--- src/rtl/pixel_pkg.sv ---
// Shared constants for the pixel pattern generator: mode encodings, bar palette, pipeline depth.
package pixel_pkg;

  localparam logic [1:0] MODE_SOLID = 2'd0;
  localparam logic [1:0] MODE_BARS  = 2'd1;
  localparam logic [1:0] MODE_CHECK = 2'd2;
  localparam logic [1:0] MODE_BOX   = 2'd3;

  localparam logic [23:0] BAR_WHITE   = 24'hFFFFFF;
  localparam logic [23:0] BAR_YELLOW  = 24'hFFFF00;
  localparam logic [23:0] BAR_CYAN    = 24'h00FFFF;
  localparam logic [23:0] BAR_GREEN   = 24'h00FF00;
  localparam logic [23:0] BAR_MAGENTA = 24'hFF00FF;
  localparam logic [23:0] BAR_RED     = 24'hFF0000;
  localparam logic [23:0] BAR_BLUE    = 24'h0000FF;
  localparam logic [23:0] BAR_BLACK   = 24'h000000;

  // Cycles from cursor inputs to registered outputs.
  localparam int unsigned PIPE_LATENCY = 2;

  // Colour of bar idx, left (0) to right (7).
  function automatic logic [23:0] bar_colour(input logic [2:0] idx);
    logic [23:0] c;
    unique case (idx)
      3'd0: c = BAR_WHITE;
      3'd1: c = BAR_YELLOW;
      3'd2: c = BAR_CYAN;
      3'd3: c = BAR_GREEN;
      3'd4: c = BAR_MAGENTA;
      3'd5: c = BAR_RED;
      3'd6: c = BAR_BLUE;
      3'd7: c = BAR_BLACK;
      default: c = BAR_BLACK;
    endcase
    return c;
  endfunction

endpackage

--- src/rtl/pixel_pattern_gen_if.sv ---
// Cursor-side inputs, pattern controls and video outputs of the pattern generator.
interface pixel_pattern_gen_if #(
  parameter int unsigned X_W = 11,
  parameter int unsigned Y_W = 10
);
  logic [X_W-1:0] in_x;
  logic [Y_W-1:0] in_y;
  logic           in_de;
  logic           in_hsync;
  logic           in_vsync;
  logic [1:0]     mode;
  logic [23:0]    colour;
  logic           out_de;
  logic           out_hsync;
  logic           out_vsync;
  logic [23:0]    out_rgb;

  // Driver side (cursor / control).
  modport master (
    output in_x, in_y, in_de, in_hsync, in_vsync, mode, colour,
    input  out_de, out_hsync, out_vsync, out_rgb
  );

  // Pattern generator side.
  modport slave (
    input  in_x, in_y, in_de, in_hsync, in_vsync, mode, colour,
    output out_de, out_hsync, out_vsync, out_rgb
  );
endinterface

--- src/rtl/box_motion.sv ---
// Bouncing-box position: moves one pixel per axis on every frame-start event and reverses
// direction on reaching either edge of the active area.
module box_motion #(
  parameter int unsigned H_ACTIVE = 640,
  parameter int unsigned V_ACTIVE = 480,
  parameter int unsigned X_W      = 11,
  parameter int unsigned Y_W      = 10,
  parameter int unsigned BOX_SIZE = 32
) (
  input  logic           pix_clk,
  input  logic           RST_N,
  input  logic           frame_start,
  output logic [X_W-1:0] box_x,
  output logic [Y_W-1:0] box_y
);

  localparam logic [X_W-1:0] XMax = X_W'(H_ACTIVE - BOX_SIZE);
  localparam logic [Y_W-1:0] YMax = Y_W'(V_ACTIVE - BOX_SIZE);

  logic [X_W-1:0] box_x_q, box_x_d;
  logic [Y_W-1:0] box_y_q, box_y_d;
  logic           dir_x_q, dir_x_d;  // 1 = increasing
  logic           dir_y_q, dir_y_d;

  // Next position/direction; only changes on a frame-start event.
  always_comb begin
    box_x_d = box_x_q;
    box_y_d = box_y_q;
    dir_x_d = dir_x_q;
    dir_y_d = dir_y_q;
    if (frame_start) begin
      if (dir_x_q) begin
        box_x_d = box_x_q + 1'b1;
        if (box_x_d == XMax) dir_x_d = 1'b0;
      end else begin
        box_x_d = box_x_q - 1'b1;
        if (box_x_d == '0) dir_x_d = 1'b1;
      end
      if (dir_y_q) begin
        box_y_d = box_y_q + 1'b1;
        if (box_y_d == YMax) dir_y_d = 1'b0;
      end else begin
        box_y_d = box_y_q - 1'b1;
        if (box_y_d == '0) dir_y_d = 1'b1;
      end
    end
  end

  // Position and direction registers.
  always_ff @(posedge pix_clk or negedge RST_N) begin
    if (!RST_N) begin
      box_x_q <= '0;
      box_y_q <= '0;
      dir_x_q <= 1'b1;
      dir_y_q <= 1'b1;
    end else begin
      box_x_q <= box_x_d;
      box_y_q <= box_y_d;
      dir_x_q <= dir_x_d;
      dir_y_q <= dir_y_d;
    end
  end

  assign box_x = box_x_q;
  assign box_y = box_y_q;

endmodule

--- src/rtl/pixel_pattern_gen.sv ---
// Two-stage pixel colour pipeline: stage 1 classifies the pixel (bar, checker, box),
// stage 2 picks the colour for the frame-latched mode and blanks outside active video.
module pixel_pattern_gen
  import pixel_pkg::*;
#(
  parameter int unsigned H_ACTIVE = 640,
  parameter int unsigned V_ACTIVE = 480,
  parameter int unsigned X_W      = 11,
  parameter int unsigned Y_W      = 10,
  parameter int unsigned BOX_SIZE = 32
) (
  input  logic               pix_clk,
  input  logic               RST_N,
  pixel_pattern_gen_if.slave bus
);

  localparam logic [X_W:0] BoxSizeX = (X_W + 1)'(BOX_SIZE);
  localparam logic [Y_W:0] BoxSizeY = (Y_W + 1)'(BOX_SIZE);

  logic           prev_vsync_q;
  logic           frame_start;
  logic [1:0]     mode_q;
  logic [23:0]    colour_q;
  logic [X_W-1:0] box_x;
  logic [Y_W-1:0] box_y;

  logic [2:0]     bar_idx;
  logic           check_bit;
  logic           in_box;
  logic [X_W:0]   x_ext, box_x_end;
  logic [Y_W:0]   y_ext, box_y_end;

  logic           de_s1_q, hs_s1_q, vs_s1_q;
  logic [2:0]     bar_s1_q;
  logic           check_s1_q, in_box_s1_q;

  logic [23:0]    pix_rgb;
  logic           de_s2_q, hs_s2_q, vs_s2_q;
  logic [23:0]    rgb_s2_q;

  assign frame_start = bus.in_vsync & ~prev_vsync_q;

  // Vsync edge detector and per-frame latch of mode/colour.
  always_ff @(posedge pix_clk or negedge RST_N) begin
    if (!RST_N) begin
      prev_vsync_q <= 1'b0;
      mode_q       <= MODE_SOLID;
      colour_q     <= '0;
    end else begin
      prev_vsync_q <= bus.in_vsync;
      if (frame_start) begin
        mode_q   <= bus.mode;
        colour_q <= bus.colour;
      end
    end
  end

  box_motion #(
    .H_ACTIVE(H_ACTIVE),
    .V_ACTIVE(V_ACTIVE),
    .X_W     (X_W),
    .Y_W     (Y_W),
    .BOX_SIZE(BOX_SIZE)
  ) u_box_motion (
    .pix_clk    (pix_clk),
    .RST_N      (RST_N),
    .frame_start(frame_start),
    .box_x      (box_x),
    .box_y      (box_y)
  );

  // Bar index: count of constant thresholds H_ACTIVE*k/8 that x has reached.
  always_comb begin
    bar_idx = '0;
    for (int unsigned k = 1; k < 8; k++) begin
      if (32'(bus.in_x) >= (H_ACTIVE * k) / 8) bar_idx = 3'(k);
    end
  end

  // Checker and box membership; box ends computed one bit wider so they cannot wrap.
  always_comb begin
    check_bit = bus.in_x[5] ^ bus.in_y[5];
    x_ext     = {1'b0, bus.in_x};
    y_ext     = {1'b0, bus.in_y};
    box_x_end = {1'b0, box_x} + BoxSizeX;
    box_y_end = {1'b0, box_y} + BoxSizeY;
    in_box    = (x_ext >= {1'b0, box_x}) && (x_ext < box_x_end) &&
                (y_ext >= {1'b0, box_y}) && (y_ext < box_y_end);
  end

  // Stage 1: timing flags and region classification.
  always_ff @(posedge pix_clk or negedge RST_N) begin
    if (!RST_N) begin
      de_s1_q     <= 1'b0;
      hs_s1_q     <= 1'b0;
      vs_s1_q     <= 1'b0;
      bar_s1_q    <= '0;
      check_s1_q  <= 1'b0;
      in_box_s1_q <= 1'b0;
    end else begin
      de_s1_q     <= bus.in_de;
      hs_s1_q     <= bus.in_hsync;
      vs_s1_q     <= bus.in_vsync;
      bar_s1_q    <= bar_idx;
      check_s1_q  <= check_bit;
      in_box_s1_q <= in_box;
    end
  end

  // Colour select for the latched mode; blanked outside active video.
  always_comb begin
    pix_rgb = '0;
    unique case (mode_q)
      MODE_SOLID: pix_rgb = colour_q;
      MODE_BARS:  pix_rgb = bar_colour(bar_s1_q);
      MODE_CHECK: pix_rgb = check_s1_q ? 24'h000000 : 24'hFFFFFF;
      MODE_BOX:   pix_rgb = in_box_s1_q ? colour_q : 24'h000000;
      default:    pix_rgb = '0;
    endcase
    if (!de_s1_q) pix_rgb = '0;
  end

  // Stage 2: output registers.
  always_ff @(posedge pix_clk or negedge RST_N) begin
    if (!RST_N) begin
      de_s2_q  <= 1'b0;
      hs_s2_q  <= 1'b0;
      vs_s2_q  <= 1'b0;
      rgb_s2_q <= '0;
    end else begin
      de_s2_q  <= de_s1_q;
      hs_s2_q  <= hs_s1_q;
      vs_s2_q  <= vs_s1_q;
      rgb_s2_q <= pix_rgb;
    end
  end

  assign bus.out_de    = de_s2_q;
  assign bus.out_hsync = hs_s2_q;
  assign bus.out_vsync = vs_s2_q;
  assign bus.out_rgb   = rgb_s2_q;

endmodule

--- src/flat_wrapper.sv ---
// flat-port wrapper written by rule: the top's interface ports become plain ports
module pixel_pattern_gen_flat import pixel_pkg::*;
#(
  parameter int unsigned H_ACTIVE = 640,
  parameter int unsigned V_ACTIVE = 480,
  parameter int unsigned X_W      = 11,
  parameter int unsigned Y_W      = 10,
  parameter int unsigned BOX_SIZE = 32
)
  (pix_clk, RST_N, bus_in_x, bus_in_y, bus_in_de, bus_in_hsync, bus_in_vsync, bus_mode, bus_colour, bus_out_de, bus_out_hsync, bus_out_vsync, bus_out_rgb);
  pixel_pattern_gen_if #(.X_W(X_W), .Y_W(Y_W)) bus_i ();
  input  logic pix_clk;
  input  logic RST_N;
  input wire logic [$bits(bus_i.in_x)-1:0] bus_in_x;
  input wire logic [$bits(bus_i.in_y)-1:0] bus_in_y;
  input wire logic [$bits(bus_i.in_de)-1:0] bus_in_de;
  input wire logic [$bits(bus_i.in_hsync)-1:0] bus_in_hsync;
  input wire logic [$bits(bus_i.in_vsync)-1:0] bus_in_vsync;
  input wire logic [$bits(bus_i.mode)-1:0] bus_mode;
  input wire logic [$bits(bus_i.colour)-1:0] bus_colour;
  output wire logic [$bits(bus_i.out_de)-1:0] bus_out_de;
  output wire logic [$bits(bus_i.out_hsync)-1:0] bus_out_hsync;
  output wire logic [$bits(bus_i.out_vsync)-1:0] bus_out_vsync;
  output wire logic [$bits(bus_i.out_rgb)-1:0] bus_out_rgb;
  assign bus_i.in_x = bus_in_x;
  assign bus_i.in_y = bus_in_y;
  assign bus_i.in_de = bus_in_de;
  assign bus_i.in_hsync = bus_in_hsync;
  assign bus_i.in_vsync = bus_in_vsync;
  assign bus_i.mode = bus_mode;
  assign bus_i.colour = bus_colour;
  assign bus_out_de = bus_i.out_de;
  assign bus_out_hsync = bus_i.out_hsync;
  assign bus_out_vsync = bus_i.out_vsync;
  assign bus_out_rgb = bus_i.out_rgb;
  pixel_pattern_gen #(.H_ACTIVE(H_ACTIVE), .V_ACTIVE(V_ACTIVE), .X_W(X_W), .Y_W(Y_W), .BOX_SIZE(BOX_SIZE)) u_core (.pix_clk(pix_clk), .RST_N(RST_N), .bus(bus_i));
endmodule
--- config.mk ---
export PLATFORM = ihp-sg13g2
export DESIGN_NAME = pixel_pattern_gen_flat
export DESIGN_NICKNAME = d
export VERILOG_FILES = /design/src/rtl/pixel_pkg.sv /design/src/rtl/pixel_pattern_gen_if.sv /design/src/rtl/box_motion.sv /design/src/rtl/pixel_pattern_gen.sv /design/src/flat_wrapper.sv
export SDC_FILE = /design/constraint.sdc
export NUM_CORES = 1
export LEC_CHECK = 0
export BUFFER_PORTS_ARGS = -buffer_cell sg13g2_buf_1
export CAP_MARGIN = 20
export CORE_MARGIN = 18
export CORE_UTILIZATION = 55
export CTS_CLUSTER_DIAMETER = 50
export DETAILED_ROUTE_END_ITERATION = 12
export PLACE_DENSITY_LB_ADDON = 0.2
export SETUP_SLACK_MARGIN = 0.3
export SLEW_MARGIN = 25
export SYNTH_ARGS = -nofsm -noshare
export SYNTH_HDL_FRONTEND = slang
export SYNTH_SLANG_ARGS = --single-unit
--- constraint.sdc ---
create_clock -name pix_clk -period 2.1 [get_ports pix_clk]
set_input_delay 0.21 -clock pix_clk [delete_from_list [all_inputs] [get_ports pix_clk]]
set_output_delay 0.21 -clock pix_clk [all_outputs]
set_load 0.1 [all_outputs]
==> results of run 1 <==
-- critical path: stages, from the launching register on --
cell,delay (ns)
dfrbpq_1,0.24
buf_1,0.16
and3_1,0.23
or3_1,0.13
a21oi_1,0.08
nor3_2,0.09
nand4_1,0.12
a221oi_1,0.12
-- layout make-up --
| cell class | count | area, um2 |
|---|---|---|
| Timing Repair Buffer | 116 | 873 |
| Inverter | 23 | 136 |
| Clock buffer | 17 | 392 |
| Multi-Input combinational cell | 314 | 3350 |
| Clock inverter | 12 | 65.3 |
| Sequential cell | 84 | 4120 |
| Fill cell | 718 | 5130 |
-- layer usage --
metal   vias up  share of wire
Metal5        -              0
Metal4        0          0.030
Metal1     1834              -
Metal2     1513           0.52
Metal3       94           0.45
-- power by group --
| group | switching, W | internal (W) |
|---|---|---|
| Sequential | 0.000182 | 0.00252 |
| Combinational | 0.000628 | 0.000374 |
| Clock | 0.000407 | 0.000591 |
-- kinds of logic after synthesis --
kind of cell | synth area share
simple gates | 0.177
compound gates | 0.131
flops | 0.514
buf+inv | 0.0684
mux | 0.0634
xor+xnor | 0.0471
-- cells in the final DEF, fill, tap and decap left out --
cell	netlist	routed
a21oi_2	1	1
nor2b_2	4	4
buf_2	5	2
o21ai_1	44	44
nand4_1	2	2
or2_1	1	1
dfrbpq_1	84	84
or3_1	2	2
inv_1	21	33
or4_1	2	2
a221oi_1	9	9
nand2b_1	15	15
a21o_1	4	4
inv_4	2	2
nor2b_1	34	34
xor2_1	5	5
a22oi_1	9	9
nor4_1	5	5
a21oi_1	39	39
buf_4	9	1
dlygate4sd3_1	0	3
xnor2_1	21	21
nand3_1	12	12
and3_1	4	4
nand2_2	1	1
nand2_1	30	30
buf_1	13	111
nor3_1	11	11
nor2_2	2	2
nor3_2	3	3
nor4_2	1	1
nor2_1	20	20
nand2b_2	2	2
mux2_1	28	28
and2_1	3	3
buf_8	6	16
-- state kept, by name, summed over array words and instances (netlist names) --
name / cells
u_core.u_box_motion.box_y: 10
u_core.bus.out_hsync: 1
u_core.bus.out_vsync: 1
u_core.bus.out_de: 1
u_core.hs_s1_q: 1
u_core.u_box_motion.box_x: 11
u_core.mode_q: 2
u_core.check_s1_q: 1
u_core.de_s1_q: 1
u_core.u_box_motion.dir_y_q: 1
u_core.prev_vsync_q: 1
u_core.bus.out_rgb: 24
u_core.bar_s1_q: 3
u_core.colour_q: 24
u_core.in_box_s1_q: 1
u_core.u_box_motion.dir_x_q: 1
-- stage by stage --
step	hold WS [ns]	util	std cells	worst slack [ns]	cell area [um2]
floorplan	0.184	-	454	1.02	8010
detailed placement	0.184	0.599	534	0.774	8420
global placement	0.185	0.599	534	0.836	8420
finish	0.0642	0.635	566	0.766	8930
CTS	0.0460	0.635	566	0.754	8930
global route	0.0286	0.635	566	0.591	8930
-- worst paths after layout --
kind	from	end	slack, ns	depth (start not counted)
worst max-delay path	u_core.u_box_motion.box_x[7]	u_core.in_box_s1_q	0.77	7
worst min-delay path	bus_colour[16]	u_core.colour_q[16]	0.06	2
worst max register to register	u_core.u_box_motion.box_x[7]	u_core.in_box_s1_q	0.77	7
worst min register to register	u_core.hs_s1_q	u_core.bus.out_hsync	0.20	0
max in group asynchronous	RST_N	u_core.u_box_motion.box_x[9]	1.35	3
min in group asynchronous	RST_N	u_core.u_box_motion.box_y[6]	0.20	1
==> out/summary.txt, run 1 <==
Outcome = complete, but fails checks
Failing checks = max-fanout violations
Most frequent cell after synthesis = dfrbpq_1
CP required = 2.28 ns
DRT iter0 DRCs = 195
CTS tree = built
DP Wirelength = 10500 um
Worst skew pair latency = 0.33 ns
Cell Area, Synth = 8010 um2
Ant diodes = 0
Synth area leader = dfrbpq_1
Sequential share of the synthesized area = 0.514
Maxcap violations = 0
Metal2 usage = 0.201
Metal3 usage in global routing = 0.119
Slew headroom = 0.828
PD cells = 527 nW/um2
Row cnt = 31
Post-synth net total = 506
Vias in the first global route = 3565
Min cycle time layout = 1.33 ns
Critical Path Fanout Max = 7
Netlist cell types = 35
Grt total ovfl = 0
Primary FF master, synth = dfrbpq_1
Mean routed wirelength per cell = 23.7 um
Yosys warns = 1
Final Slew Violations = 0
Hold-fix buffers, CTS = 3
Buffers on Ports = 78
Share of the synthesized area in the top cell type = 0.514
Crit path arrival time = 1.51 ns
Routability cong. = 0.499
Final Cycle Share = 0.635
Postcts setup bufs = 0
Critical path launch point type = register
Metal4 Usage GRT = 0.000561
GRT Overall Usage = 0.0780
Peak VDD IR = 9.69 mV
Die width = 157 um
Clock root cell = buf_4
Die H = 157 um
Clock skew = 0.00479 ns
Max Root-Sink Buffers = 2
# DRC = 0
Tap Cells = 0
Pins over their fanout limit = 1
Initial antenna violation count = 0
Syn-to-layout area delta = 11.5%
Synth area leaders = dfrbpq_1 (51%), mux2_1 (6.3%), o21ai_1 (5.0%)
Tot Pwr = 0.00471 W
Vias post-DR = 3441
Mapped Cells = 454
Post-synth top cells = dfrbpq_1 (84), o21ai_1 (44), a21oi_1 (39)
Worst Tran Pin Value = 0.432 ns
Die ar. = 24600 um2
Largest net degree at the start of global routing = 17
Metal4 wire len = 398 um
Vias/cell = 6.08
Total wire length = 13400 um
Worst hold path class = in2reg
CTS Buf Count = 17
Global route hottest layer = Metal2
Leak pwr = 370 nW
Total negative slack = 0 ns
Core area = 14100 um2
Metal2 wire length = 7010 um
Max Freq = 750 MHz
Starting Density = 0.570
RSZ-0062 raised after global routing = no
Final Hold Fails = 0
CTS clk-pin slew, worst paths = 0.03 ns
Crit path kind = reg2reg
I/O pins = 79
Syn avg cell area = 17.6 um2
Crit path capture type = register
Metal3 WL post-DR = 6020 um
DRT Pass-1 Iters = 4
Share of cells above drive strength 1 = 0.0618
Htree depth = 4
Clk sinks = 84
Global-route wire length before repair = 22100 um
Register bit total from synthesis = 84
NumNets Final = 608
Post-DRT Antenna Nets = 0
Setup Viol. Count Final = 0
CTS resizes = 0
Note: power is estimated with default switching activity, not from simulation.
==> inputs of run 2 (changes only) <==
Settings changed: ABC_AREA set to 1.
Clock period 2.1 ns to 1.24 ns, I/O delays scaled along.
==> out/summary.txt, run 2 <==
Mapped Cells = 513
Global-route wire length before repair = 25700 um
Share of cells above drive strength 1 = 0.204
PnR worst setup slack = -0.0652 ns
Largest net degree at the start of global routing = 17
DP Wirelength = 11100 um
Vias post-DR = 4384
DP Area = 8890 um2
Worst Tran Pin Value = 0.244 ns
PD cells = 814 nW/um2
Multi-input logic area = 3550 um2
Pre-CTS setup slack = 0.0377 ns
Crit path arrival time = 1.52 ns
Synth area leader = dfrbpq_1
Final Instance Area = 10700 um2
CTS Buf Count = 17
Share of the synthesized area in the top cell type = 0.503
DRT Pass-1 Iters = 4
Setup Viol. Count Final = 2
Synth area leaders = dfrbpq_1 (50%), nand2_1 (8.4%), a21oi_1 (6.0%)
Buffers on Ports = 78
CP required = 1.45 ns
Syn avg cell area = 15.9 um2
Final Non-Filler Cells = 756
Yosys warns = 1
Post-synth top cells = nand2_1 (95), dfrbpq_1 (84), inv_1 (57)
NumNets Final = 795
Routability cong. = 0.464
Grt total ovfl = 0
Primary FF master, synth = dfrbpq_1
Core area = 14700 um2
Sequential share of the synthesized area = 0.503
Main combinational cell family by area after synthesis = simple AND/OR/NAND/NOR gates
Final Cycle Share = 1.05
Leak pwr = 326 nW
Starting Density = 0.556
Commonest non-fill, non-tap cell in the layout = buf_1
Post-DRT Antenna Nets = 0
Tap Cells = 0
Crit-path cells = nand3_1, nor2_2, buf_1, buf_1, buf_1, buf_1, buf_1, buf_1, buf_1, a21o_1, a22oi_1
Sequential cell area = 4140 um2
Total wire length = 17100 um
Critical Path Fanout Max = 7
Pins over their fanout limit = 1
Layout filler cell count = 661
Maxcap violations = 0
Failing checks = max-fanout violations, negative setup slack
Mux cell area share after synthesis = 0.0555
Final Hold Fails = 0
Post-synth net total = 565
Critical path launch point type = register
Mean routed wirelength per cell = 22.6 um
RSZ-0062 raised after global routing = yes
I/O pins = 79
CP peak stage delay = 0.23 ns
Slowest-stage cell, CP = dfrbpq_2
Row cnt = 32
Slew headroom = 0.903
Htree depth = 4
Clock root cell = buf_4
Post-synthesis xor/xnor area fraction = 0.0444
Clk sinks = 84
Crit path top cell by count = buf_1
Clock skew = 0.00656 ns
CTS tree = built
Syn-to-layout area delta = 30.9%
Ant diodes = 0
Number of placed cells counting well taps = 617
Min cycle time layout = 1.31 ns
Crit path kind = reg2reg
Worst hold path class = in2reg
GRT Overall Usage = 0.0900
Most frequent cell after synthesis = nand2_1
Vias/cell = 5.80
Post-synthesis simple-gate area fraction = 0.179
Initial antenna violation count = 0
Final Slew Violations = 0
Most frequent cells in the layout = buf_1 (152), nand2_1 (83), dfrbpq_1 (73), inv_1 (62), buf_2 (48)
Die width = 158 um
Die ar. = 24900 um2
Crit path capture type = register
Netlist cell types = 30
Vias in the first global route = 4101
Register bit total from synthesis = 84
Worst skew pair latency = 0.34 ns
Die H = 158 um
Post-synthesis compound-gate area fraction = 0.133
Max Root-Sink Buffers = 2
# DRC = 0
DRT iter0 DRCs = 333
Peak VDD IR = 13.1 mV
Cell Area, Synth = 8170 um2
Max Freq = 766 MHz
CTS clk-pin slew, worst paths = 0.04 ns
Outcome = complete, but fails checks
==> run 2: cell type report <==
| cell class | count | area share |
|---|---|---|
| flip-flops and latches | 84 | 0.386 |
| clock buffers | 20 | 0.0387 |
| multi-input cells | 344 | 0.332 |
| repair buffers | 236 | 0.205 |
| inverters | 60 | 0.0326 |
| clock inverters | 12 | 0.00610 |
==> run 2: stage by stage <==
| stage | TNS, ns | hold slack (ns) | total power, W | utilization |
|---|---|---|---|---|
| floorplan | 0 | 0.156 | 0.00613 | - |
| global placement | 0 | 0.185 | 0.00631 | 0.605 |
| detailed placement | 0 | 0.189 | 0.00636 | 0.605 |
| CTS | 0 | 0.00806 | 0.00838 | 0.698 |
| global route | -0.670 | 0.00798 | 0.00911 | 0.729 |
| finish | -0.0956 | 0.0210 | 0.00871 | 0.729 |
==> run 2: final timing paths <==
path / endpoint / slack [ns] / depth (start not counted) / startpoint
max in group asynchronous: u_core.u_box_motion.box_y[0] / 0.71 / 3 / RST_N
min in group asynchronous: u_core.bus.out_rgb[18] / 0.16 / 1 / RST_N
worst min-delay path: u_core.check_s1_q / 0.02 / 2 / bus_in_y[5]
worst max register to register: u_core.u_box_motion.box_y[3] / -0.07 / 11 / u_core.u_box_motion.box_y[1]
worst min register to register: u_core.bus.out_hsync / 0.19 / 0 / u_core.hs_s1_q
worst max-delay path: u_core.u_box_motion.box_y[3] / -0.07 / 11 / u_core.u_box_motion.box_y[1]
==> run 2: what timing repair did <==
| item | CTS | global route |
|---|---|---|
| setup endpoints to repair | 86 | 56 |
| hold buffers | 29 | 0 |
| resized for setup | 47 | 50 |
| hold endpoints to repair | 29 | 0 |
| setup buffers | 40 | 38 |
| pin swaps | 16 | 20 |
==> run 2: layer usage <==
layer | global-route usage | routed length [um] | up-vias
Metal5 | 0 | 0 | -
Metal4 | 0.00498 | 1140 | 0
Metal3 | 0.120 | 6520 | 177
Metal2 | 0.251 | 9390 | 1987
Metal1 | - | - | 2220
==> run 2: cell families (layout without fill, tap and decap cells) <==
kind of cell,count (synthesis),in the layout
XOR/XNOR,25,25
buffers and inverters,85,328
flip-flops,84,84
multiplexers,25,25
AND/OR/NAND/NOR,181,181
AO/OA/AOI/OAI,113,113
==> run 2: critical path: cells and delay by family, from the launching register on <==
family | cells | cell delay [ns]
buffers and inverters | 7 | 0.51
flip-flops | 1 | 0.23
AO/OA/AOI/OAI | 2 | 0.17
AND/OR/NAND/NOR | 2 | 0.28
==> run 2: power by group <==
group / internal (W) / total (W) / switching [W]
Combinational: 0.000983 / 0.00244 / 0.00146
Sequential: 0.00426 / 0.00451 / 0.000244
Clock: 0.00103 / 0.00176 / 0.000735
==> inputs of run 3 (changes only) <==
Settings changed: ABC_AREA 1 to not set.
==> out/summary.txt, run 3 (synthesized netlist as in run 1, its figures left out) <==
Crit path arrival time = 1.33 ns
GRT Overall Usage = 0.0817
Worst hold path class = in2reg
Global-route wire length before repair = 23000 um
Slew headroom = 0.900
Max Freq = 883 MHz
Total negative slack = 0 ns
PnR worst setup slack = 0.107 ns
Buffers on Ports = 78
Max Root-Sink Buffers = 2
CP required = 1.43 ns
Ant diodes = 0
Critical Path Fanout Max = 6
Critical path startpoint = u_core.u_box_motion.box_y[8]
Tap Cells = 0
RSZ-0062 raised after global routing = yes
Leak pwr = 325 nW
NumNets Final = 685
Vias post-DR = 3818
Crit path capture type = register
CTS clk-pin slew, worst paths = 0.03 ns
Worst Tran Pin Value = 0.251 ns
Clock skew = 0.00351 ns
Crit path to = u_core.in_box_s1_q
DP Area = 8620 um2
Min cycle time layout = 1.13 ns
Final Instance Area = 10000 um2
Core area = 14100 um2
DRT Pass-1 Iters = 4
Metal4 wire len = 426 um
Multi-input logic area = 3450 um2
Failing checks = max-fanout violations
Metal3 WL post-DR = 6520 um
CTS Buf Count = 17
Htree depth = 4
Die H = 157 um
Total wire length = 15100 um
Outcome = complete, but fails checks
Clk sinks = 84
Initial antenna violation count = 0
R2r endpoint = u_core.in_box_s1_q
Share of cells above drive strength 1 = 0.204
PD cells = 840 nW/um2
Worst skew pair latency = 0.33 ns
Mean routed wirelength per cell = 23.4 um
Setup Viol. Count Final = 0
DRT iter0 DRCs = 252
Syn-to-layout area delta = 25.3%
Final Cycle Share = 0.914
Critical path launch point type = register
Sequential cell area = 4140 um2
Peak VDD IR = 7.93 mV
Starting Density = 0.570
R2r setup slk = 0.11 ns
CP peak stage delay = 0.22 ns
Reg-to-reg startpoint = u_core.u_box_motion.box_y[8]
Layout filler cell count = 635
Row cnt = 31
Vias/cell = 5.94
Most frequent cells in the layout = buf_1 (101), dfrbpq_1 (68), buf_2 (55), o21ai_1 (44), a21oi_1 (38)
# DRC = 0
Crit path kind = reg2reg
Largest net degree at the start of global routing = 17
Max Used Layer = Metal4
I/O pins = 79
Metal2 wire length = 8120 um
DP Wirelength = 10700 um
Commonest non-fill, non-tap cell in the layout = buf_1
Clock root cell = buf_4
Slowest-stage cell, CP = dfrbpq_1
Grt total ovfl = 0
Maxcap violations = 0
Post-DRT Antenna Nets = 0
R2r worst-path depth = 7
Vias in the first global route = 3804
Pre-CTS setup slack = 0.0768 ns
Routability cong. = 0.483
Die width = 157 um
Die ar. = 24600 um2
Final Slew Violations = 0
CTS tree = built
Pins over their fanout limit = 1
Crit-path cells = inv_1, a22oi_1, o21ai_1, a21oi_1, nor3_1, nand4_1, a221oi_1
Final Hold Fails = 0
run 3: cell count changes in the layout (fill, tap and decap cells not counted), moves of 8 or more:
cell / previous run / this run
a21oi_1: 46 / 38
a221oi_1: 1 / 9
a22oi_1: 19 / 9
buf_1: 152 / 101
inv_1: 62 / 32
inv_2: 9 / 0
nand2_1: 83 / 26
nand2_2: 19 / 5
nand2b_1: 6 / 14
nor2_2: 20 / 4
nor2b_1: 2 / 33
o21ai_1: 34 / 44
run 3: repair_timing:
| item | 4_1_cts | 5_1_grt |
|---|---|---|
| hold endpoints to repair | 26 | 2 |
| pin swaps | 26 | 13 |
| endpoints found under the setup margin | 60 | 61 |
| hold buffers | 26 | 2 |
| setup buffers | 24 | 10 |
| gates cloned | 0 | 0 |
| gates resized for setup | 56 | 27 |
run 3: cell type report:
| type | count | share of cell area |
|---|---|---|
| Timing Repair Buffer | 193 | 0.184 |
| Clock inverter | 12 | 0.00651 |
| Clock buffer | 17 | 0.0390 |
| Multi-Input combinational cell | 314 | 0.344 |
| Sequential cell | 84 | 0.413 |
| Inverter | 23 | 0.0141 |
run 3: per-stage QoR:
step           power [W]   util  instances  hold slack [ns]
6_report         0.00843  0.714        643           0.0174
5_1_grt          0.00880  0.714        643         0.000498
4_1_cts          0.00832  0.699        631         0.000358
3_5_place_dp     0.00635  0.613        552            0.184
3_3_place_gp     0.00631  0.612        551            0.184
2_1_floorplan    0.00610      -        454            0.156
run 3: where the power goes:
part	internal, W	switching (W)	total, W
combinational	0.000913	0.00124	0.00215
clock	0.00100	0.000685	0.00169
sequential	0.00431	0.000285	0.00460
run 3: metal layers:
metal	GRT usage	up-vias
Metal3	0.128	95
Metal4	0.000749	0
Metal5	0	-
Metal1	-	1988
Metal2	0.206	1735
run 3: worst min-delay path by stage:
| stage | start | endpoint | slack [ns] | cells past startpoint |
|---|---|---|---|---|
| 2_1_floorplan | bus_in_de | u_core.de_s1_q | 0.16 | 0 |
| 3_3_place_gp | u_core.hs_s1_q | u_core.bus.out_hsync | 0.18 | 0 |
| 3_5_place_dp | u_core.hs_s1_q | u_core.bus.out_hsync | 0.18 | 0 |
| 4_1_cts | bus_colour[14] | u_core.colour_q[14] | 0.0004 | 2 |
| 5_1_grt | bus_colour[8] | u_core.colour_q[8] | 0.0005 | 2 |
| 6_report | bus_colour[17] | u_core.colour_q[17] | 0.02 | 2 |
run 3: worst max-delay path: cells and delay by family, from the launching register on:
| family | cells | cell delay [ns] |
|---|---|---|
| simple gates | 2 | 0.25 |
| flops | 1 | 0.22 |
| buf+inv | 1 | 0.11 |
| compound gates | 4 | 0.42 |
